--- src/rtl/vga_sync_gen.sv ---
// vga_sync_gen: free-running VGA raster timing generator (sync, blank, position)
module vga_sync_gen #(
    parameter int   C_H_ACTIVE    = 640,
    parameter int   C_H_FRONT     = 16,
    parameter int   C_H_SYNC      = 96,
    parameter int   C_H_BACK      = 48,
    parameter int   C_V_ACTIVE    = 480,
    parameter int   C_V_FRONT     = 10,
    parameter int   C_V_SYNC      = 2,
    parameter int   C_V_BACK      = 33,
    parameter logic C_HSYNC_POL   = 1'b0,
    parameter logic C_VSYNC_POL   = 1'b0,
    parameter int   C_COUNT_WIDTH = 10
) (
    input  logic                     i_Clk,
    input  logic                     i_Rst,
    output logic                     o_HSync,
    output logic                     o_VSync,
    output logic                     o_HBlank,
    output logic                     o_VBlank,
    output logic                     o_Active,
    output logic [C_COUNT_WIDTH-1:0] o_Col_Count,
    output logic [C_COUNT_WIDTH-1:0] o_Row_Count,
    output logic                     o_Frame_Start
);
    localparam int W       = C_COUNT_WIDTH;
    localparam int H_TOTAL = C_H_ACTIVE + C_H_FRONT + C_H_SYNC + C_H_BACK;
    localparam int V_TOTAL = C_V_ACTIVE + C_V_FRONT + C_V_SYNC + C_V_BACK;
    localparam logic [W-1:0] ONE     = W'(1);
    localparam logic [W-1:0] H_LAST  = W'(H_TOTAL - 1);
    localparam logic [W-1:0] V_LAST  = W'(V_TOTAL - 1);
    localparam logic [W-1:0] H_ACT   = W'(C_H_ACTIVE);
    localparam logic [W-1:0] V_ACT   = W'(C_V_ACTIVE);
    localparam logic [W-1:0] HS_FIRST = W'(C_H_ACTIVE + C_H_FRONT);
    localparam logic [W-1:0] HS_LAST  = W'(C_H_ACTIVE + C_H_FRONT + C_H_SYNC - 1);
    localparam logic [W-1:0] VS_FIRST = W'(C_V_ACTIVE + C_V_FRONT);
    localparam logic [W-1:0] VS_LAST  = W'(C_V_ACTIVE + C_V_FRONT + C_V_SYNC - 1);

    logic [W-1:0] col_q, col_d, row_q, row_d;
    logic         hsync_q, hsync_d, vsync_q, vsync_d;
    logic         hblank_q, hblank_d, vblank_q, vblank_d;
    logic         active_q, active_d, fstart_q, fstart_d;
    logic         col_wrap, row_wrap;

    // Next position, and flags decoded from that next position so that
    // registered flags always describe the registered position beside them.
    always_comb begin
        col_wrap = col_q == H_LAST;
        row_wrap = row_q == V_LAST;
        col_d    = col_wrap ? '0 : col_q + ONE;
        row_d    = !col_wrap ? row_q : (row_wrap ? '0 : row_q + ONE);
        hsync_d  = (col_d >= HS_FIRST && col_d <= HS_LAST) ? C_HSYNC_POL : ~C_HSYNC_POL;
        vsync_d  = (row_d >= VS_FIRST && row_d <= VS_LAST) ? C_VSYNC_POL : ~C_VSYNC_POL;
        hblank_d = col_d >= H_ACT;
        vblank_d = row_d >= V_ACT;
        active_d = ~hblank_d & ~vblank_d;
        fstart_d = col_d == '0 && row_d == '0;
    end

    // Raster state; reset parks the generator at the top-left pixel.
    always_ff @(posedge i_Clk) begin
        if (i_Rst) begin
            col_q    <= '0;
            row_q    <= '0;
            hsync_q  <= ~C_HSYNC_POL;
            vsync_q  <= ~C_VSYNC_POL;
            hblank_q <= 1'b0;
            vblank_q <= 1'b0;
            active_q <= 1'b1;
            fstart_q <= 1'b1;
        end else begin
            col_q    <= col_d;
            row_q    <= row_d;
            hsync_q  <= hsync_d;
            vsync_q  <= vsync_d;
            hblank_q <= hblank_d;
            vblank_q <= vblank_d;
            active_q <= active_d;
            fstart_q <= fstart_d;
        end
    end

    assign o_HSync       = hsync_q;
    assign o_VSync       = vsync_q;
    assign o_HBlank      = hblank_q;
    assign o_VBlank      = vblank_q;
    assign o_Active      = active_q;
    assign o_Col_Count   = col_q;
    assign o_Row_Count   = row_q;
    assign o_Frame_Start = fstart_q;
endmodule

--- config.mk ---
export PLATFORM = asap7
export DESIGN_NAME = vga_sync_gen
export DESIGN_NICKNAME = d
export VERILOG_FILES = /design/src/rtl/vga_sync_gen.sv
export SDC_FILE = /design/constraint.sdc
export NUM_CORES = 1
export LEC_CHECK = 0
export CAP_MARGIN = 40
export CELL_PAD_IN_SITES_DETAIL_PLACEMENT = 0
export CELL_PAD_IN_SITES_GLOBAL_PLACEMENT = 1
export CORE_MARGIN = 1.5
export CORE_UTILIZATION = 43
export CORNER = WC
export DETAILED_ROUTE_END_ITERATION = 10
export DONT_BUFFER_PORTS = 1
export PLACE_DENSITY = 0.87
export SLEW_MARGIN = 20
export SYNTH_ARGS = -nofsm -noshare
export SYNTH_HDL_FRONTEND = slang
export SYNTH_SLANG_ARGS = --single-unit
--- constraint.sdc ---
# times in ps, capacitances in fF
create_clock -name i_Clk -period 570 [get_ports i_Clk]
set_input_delay 114 -clock i_Clk [delete_from_list [all_inputs] [get_ports i_Clk]]
set_output_delay 114 -clock i_Clk [all_outputs]
set_load 1 [all_outputs]
==> run metrics, run 1 <==
total die area=103.6 um2; Post-Synthesis Cell Area=22.15 um2; register bit total from synthesis=26; Leak=308.8 nW; gate count of the mapped netlist=190; master cell of the clock root buffer=BUFx2; IO Count=28; count of endpoints failing hold in the final timing report=0; vias after detailed routing=1646; length in cells of the worst reg-to-reg path=6; count of cell types in the netlist=28; fraction of final layout cells sized beyond drive strength 1=25.63%; largest driver fanout on the critical path=4; antenna diode count=0; I/O Buffers=0; Tightest Hold Check Type=in2reg; number of standard-cell rows in the floorplan=26; most frequently used flop master after synthesis=DFFHQNx1; number of sinks handled by clock tree synthesis=26; post-route worst setup slack=31.64 ps; number of clock buffers inserted by TritonCTS=3; VDD IR-drop max=769.9 uV; worst path arrival time=615 ps; Remaining Overflow, GRT=0; H-tree depth=1; placer congestion estimate=0.4973; average wire length per cell after detail routing=1.789 um; outcome=complete, no violations; Horiz. Die Dim=10.18 um; global-route wire length before repair=703 um; Gates resized, CTS repair=0; required time of the worst setup path=647 ps; Max-slew headroom=58.12%; length of the first detailed-routing pass in iterations=2; minimum setup slack after placement=41.45 ps; core region area=50.04 um2; Clock Latency Late Sink=75 ps; clock tree from TritonCTS=built; sum of routed wire length over all layers=449 um; pwr dens=2709 mW/mm2; cell repeated most along the worst path=OR5x1; Final Max Tran Viols=0; number of buffers inserted for hold repair after clock tree synthesis=0; count of non-filler cells in the finished layout=251; floorplan die height=10.18 um; Post-Synthesis Mean Instance Area=0.1166 um2; count of final setup violators=0; Reg clk slew, reported paths=68 ps; worst-case clock buffer depth=2; largest net degree at the start of global routing=15; sequential fraction of the synthesis area=34.23%; DRC Markers=0; Post-DP HPWL=354.8 um; instance count along the most critical hold path=1; Sequential Area=7.582 um2; minimum clock period=538.4 ps; combined area of the multi-input logic cells=12.06 um2; synthesized netlist net count=192; Critical Path Sink Type=flop; Area growth syn-to-layout=9.348%; initial core utilization=44.26%; via count of the first global-routing pass=1474; Critical Path, Cell by Cell=OR5x1, OR4x1, OR3x1, XNOR2x1, OR5x1, OR5x1; post-CTS setup-driven buffer insertion count=0; Layout fillers=273; post-synthesis async set-or-reset flop share=0%; nets=202; DRT antenna net count=0; startpoint types=flop; RSZ-0062 raised after global routing=false; Final period util=94.45%; max-cap violation count=0; highest cell delay on the worst timing path=106 ps; slew at the pin closest to its max-slew limit=134.0 ps; achievable frequency=1.857 GHz; dpl cells=247; class of the most critical setup path=reg2reg; yosys warns=1; critical-path cell with the highest stage delay=DFFHQNx1; all-layer global routing usage=5.345%; post-DR vias/cell=6.558; Setup Skew=7.008 ps; DRT iter0 DRCs=39
-- Yosys cell counts (all sizes together) (6+ instances only) --
master / count / area, um2
OR3: 6 / 0.5249
OR5: 6 / 0.6998
NOR2: 14 / 1.225
BUF: 12 / 1.021
AO21: 7 / 0.6124
AND3: 13 / 1.137
NAND2: 13 / 1.137
DFFHQN: 26 / 7.582
OR4: 10 / 1.021
INV: 34 / 1.487
AND2: 13 / 1.137
-- where the power goes --
| group | total [mW] | internal [mW] | switching (mW) |
|---|---|---|---|
| Clock | 0.0195 | 0.00676 | 0.0127 |
| Combinational | 0.00306 | 0.00138 | 0.00145 |
| Sequential | 0.0431 | 0.0428 | 0.000279 |
-- logic make-up (layout without fill, tap and decap cells) --
logic type	after synthesis	count (layout)	synth area share, %
simple gates	85	85	35.68
buf+inv	46	55	11.32
compound gates	29	29	15.80
flops	26	26	34.23
xor+xnor	4	4	2.962
-- final timing paths --
path	from	end	slack (ps)
hold reg to reg	o_Col_Count[3]	o_Col_Count[3]	126
setup / recovery	o_Col_Count[2]	o_VSync	32
setup reg to reg	o_Col_Count[2]	o_VSync	32
hold / removal	i_Rst	o_Row_Count[0]	15
-- per-stage QoR --
stage	power (mW)	area, um2	setup TNS (ps)	hold WS (ps)	utilization, %
3_5_place_dp	0.04795	23.88	0	108.2	47.73
5_1_grt	0.06719	24.22	0	10.07	48.40
2_1_floorplan	0.04763	22.15	-6.474	103.5	-
3_3_place_gp	0.04790	23.88	0	108.0	47.73
4_1_cts	0.06608	24.22	0	12.74	48.40
6_report	0.06562	24.22	0	14.79	48.40
-- registers in the layout (all words and copies together), names as in the netlist --
name	cells
o_HBlank	1
o_HSync	1
o_VBlank	1
o_Col_Count	10
o_Frame_Start	1
o_Row_Count	10
o_Active	1
o_VSync	1
-- layer usage --
layer  track usage, %  share of wire (%)  wire length, um
M7                  0                  0                0
M5              1.620                4.7               21
M4              1.242                9.8               44
M6                  0                  0                0
M2              13.23                 40              180
M3              9.889                 45              201
-- critical path: cells and delay by family, from the launching register on --
kind / cells / cell delay [ps]
flops: 1 / 106
xor+xnor: 1 / 45
simple gates: 5 / 389
-- cell usage in the layout, fill, tap and decap left out --
master and count:
OR2x2 4, OR4x1 10, BUFx4f 1, AND4x1 2, AO32x1 2, AO221x1 2
AND5x1 4, INVx1 34, AO22x1 1, AND3x1 13, NOR2x1 14, OA211x2 4
OAI21x1 4, BUFx2 20, OA21x2 4, OA31x2 1, AO31x2 1, AO21x1 7
AOI21x1 2, DFFHQNx1 26, XOR2x2 1, OR5x1 6, AND2x2 13, NAND2x1 13
OR3x1 6, XNOR2x2 2, XNOR2x1 1, AOI221x1 1
-- layout make-up --
class	instances	share of cell area [%]
clock buffer	4	1.385
timing repair buffer	17	5.117
inverter	34	6.141
multi-input combinational	118	49.79
sequential	26	31.31
tap	52	6.261
(Power assumes the default switching activity.)
==> run 2: changes to the inputs <==
CORE_UTILIZATION = 45   (was 43)
CTS_BUF_LIST = BUFx2_ASAP7_75t_R BUFx4_ASAP7_75t_R BUFx8_ASAP7_75t_R   (was not set)
PLACE_DENSITY = 0.9   (was 0.87)
==> run 2 against run 1 <==
  * Clock power decreased by 14%
  * Via count down 1.3%
  * Sequential power barely moved
  * Power is 4.3% lower
  * Sequential share of layout area increased by 0.42 points
  * Cell area is 1.3% lower
  * Die area shrank 3.1%
  * Clock skew rose by 0.80 ps
==> run metrics, run 2 (synthesized netlist as in run 1, its figures left out) <==
Clock Latency Late Sink=76 ps; Horiz. Die Dim=10.02 um; post-route worst setup slack=17.66 ps; post-DR vias/cell=6.602; I/O Buffers=0; Reg clk slew, reported paths=67 ps; minimum setup slack after placement=29.01 ps; endpoint of the most critical register-to-register path=o_Active; count of final setup violators=0; most frequent standard cell in the layout excluding fill and tap cells=INVx1; total die area=100.3 um2; RSZ-0062 raised after global routing=false; Critical Path Start=o_Col_Count[2]; average wire length per cell after detail routing=1.768 um; placer congestion estimate=0.4941; largest driver fanout on the critical path=10; count of endpoints failing hold in the final timing report=0; post-CTS setup-driven buffer insertion count=0; Gates resized, CTS repair=0; start point of the worst hold path=i_Rst; startpoint types=flop; Setup Skew=7.812 ps; DRT antenna net count=0; nets=200; Layout fillers=261; achievable frequency=1.810 GHz; core region area=47.02 um2; number of standard-cell rows in the floorplan=25; via count of the first global-routing pass=1470; sum of routed wire length over all layers=435 um; TNS Setup=0 ps; number of clock buffers inserted by TritonCTS=3; class of the most critical setup path=reg2reg; length of the first detailed-routing pass in iterations=4; Final Max Tran Viols=0; DRT iter0 DRCs=27; minimum clock period=552.3 ps; total power consumption of the routed design=0.06278 mW; Max-slew headroom=51.10%; pwr dens=2627 mW/mm2; global-route wire length before repair=694 um; floorplan die height=10.02 um; initial core utilization=47.10%; Final period util=96.90%; all-layer global routing usage=5.429%; VDD IR-drop max=728.8 uV; Leak=304.4 nW; Post-DP HPWL=344.4 um; IO Count=28; worst-case clock buffer depth=2; fraction of final layout cells sized beyond drive strength 1=24.49%; worst hold endpoint=o_Row_Count[0]; length in cells of the worst reg-to-reg path=7; clock tree from TritonCTS=built; number of buffers inserted for hold repair after clock tree synthesis=0; RR Startpoint=o_Col_Count[2]; master cell of the clock root buffer=BUFx2; outcome=complete, no violations; Tightest Hold Check Type=in2reg; Remaining Overflow, GRT=0; vias after detailed routing=1624; antenna diode count=0; slack of the worst reg-to-reg path=18 ps; instance count along the most critical hold path=1; utilization after layout=50.82%; cell area reported after detailed placement=23.68 um2; Critical Path Sink Type=flop; H-tree depth=1; Final Instance Area=23.90 um2; most frequent cells in the layout=34 x INVx1, 26 x DFFHQNx1, 18 x BUFx2; worst path arrival time=630 ps; number of sinks handled by clock tree synthesis=26; Area growth syn-to-layout=7.900%; required time of the worst setup path=647 ps; max-cap violation count=0; slew at the pin closest to its max-slew limit=156.5 ps; DRC Markers=0; largest net degree at the start of global routing=15
[run 2: stage by stage]
stage / hold WS (ps) / instances
final: 13.87 / 246
after global routing: 6.884 / 246
after CTS: 12.95 / 246
after detailed placement: 108.6 / 243
after global placement: 108.3 / 243
after floorplan: 103.5 / 190
[run 2: where the power goes]
group          leakage, nW  switching (mW)  total [mW]  internal, mW
Combinational          233         0.00145     0.00300       0.00131
Sequential            69.1        0.000246      0.0431        0.0427
Clock                 2.83          0.0124      0.0167       0.00429
Total                  304          0.0141      0.0628        0.0483
[run 2: routing by layer]
metal / vias up / global-route usage, % / wire length (um)
M4: 21 / 1.946 / 53
M5: 0 / 2.183 / 23
M3: 110 / 10.02 / 200
M2: 840 / 12.29 / 159
M6: 0 / 0 / 0
M1: 653 / - / -
M7: - / 0 / 0
[run 2: worst max-delay path by stage]
stage	to	slack [ps]	depth (start not counted)
3_5_place_dp	o_Active	29	7
2_1_floorplan	o_Active	-6	8
3_3_place_gp	o_Active	37	7
4_1_cts	o_Active	20	7
5_1_grt	o_Active	8	7
6_report	o_Active	18	7
[run 2: final cells by class]
cell class                      count  area, um2  area share (%)
Tap cell                           50      1.458           6.101
Timing Repair Buffer               15      1.094           4.576
Inverter                           34      1.487           6.223
Clock buffer                        3     0.2187          0.9152
Sequential cell                    26      7.582           31.73
Multi-Input combinational cell    118      12.06           50.46
[run 2: critical path, stage by stage, from the launching register on]
cell and delay (ps):
DFFHQNx1 105, OR5x1 85, OR4x1 64, BUFx2 57
OR5x1 85, OR4x1 68, AND2x2 40, OA211x2 48
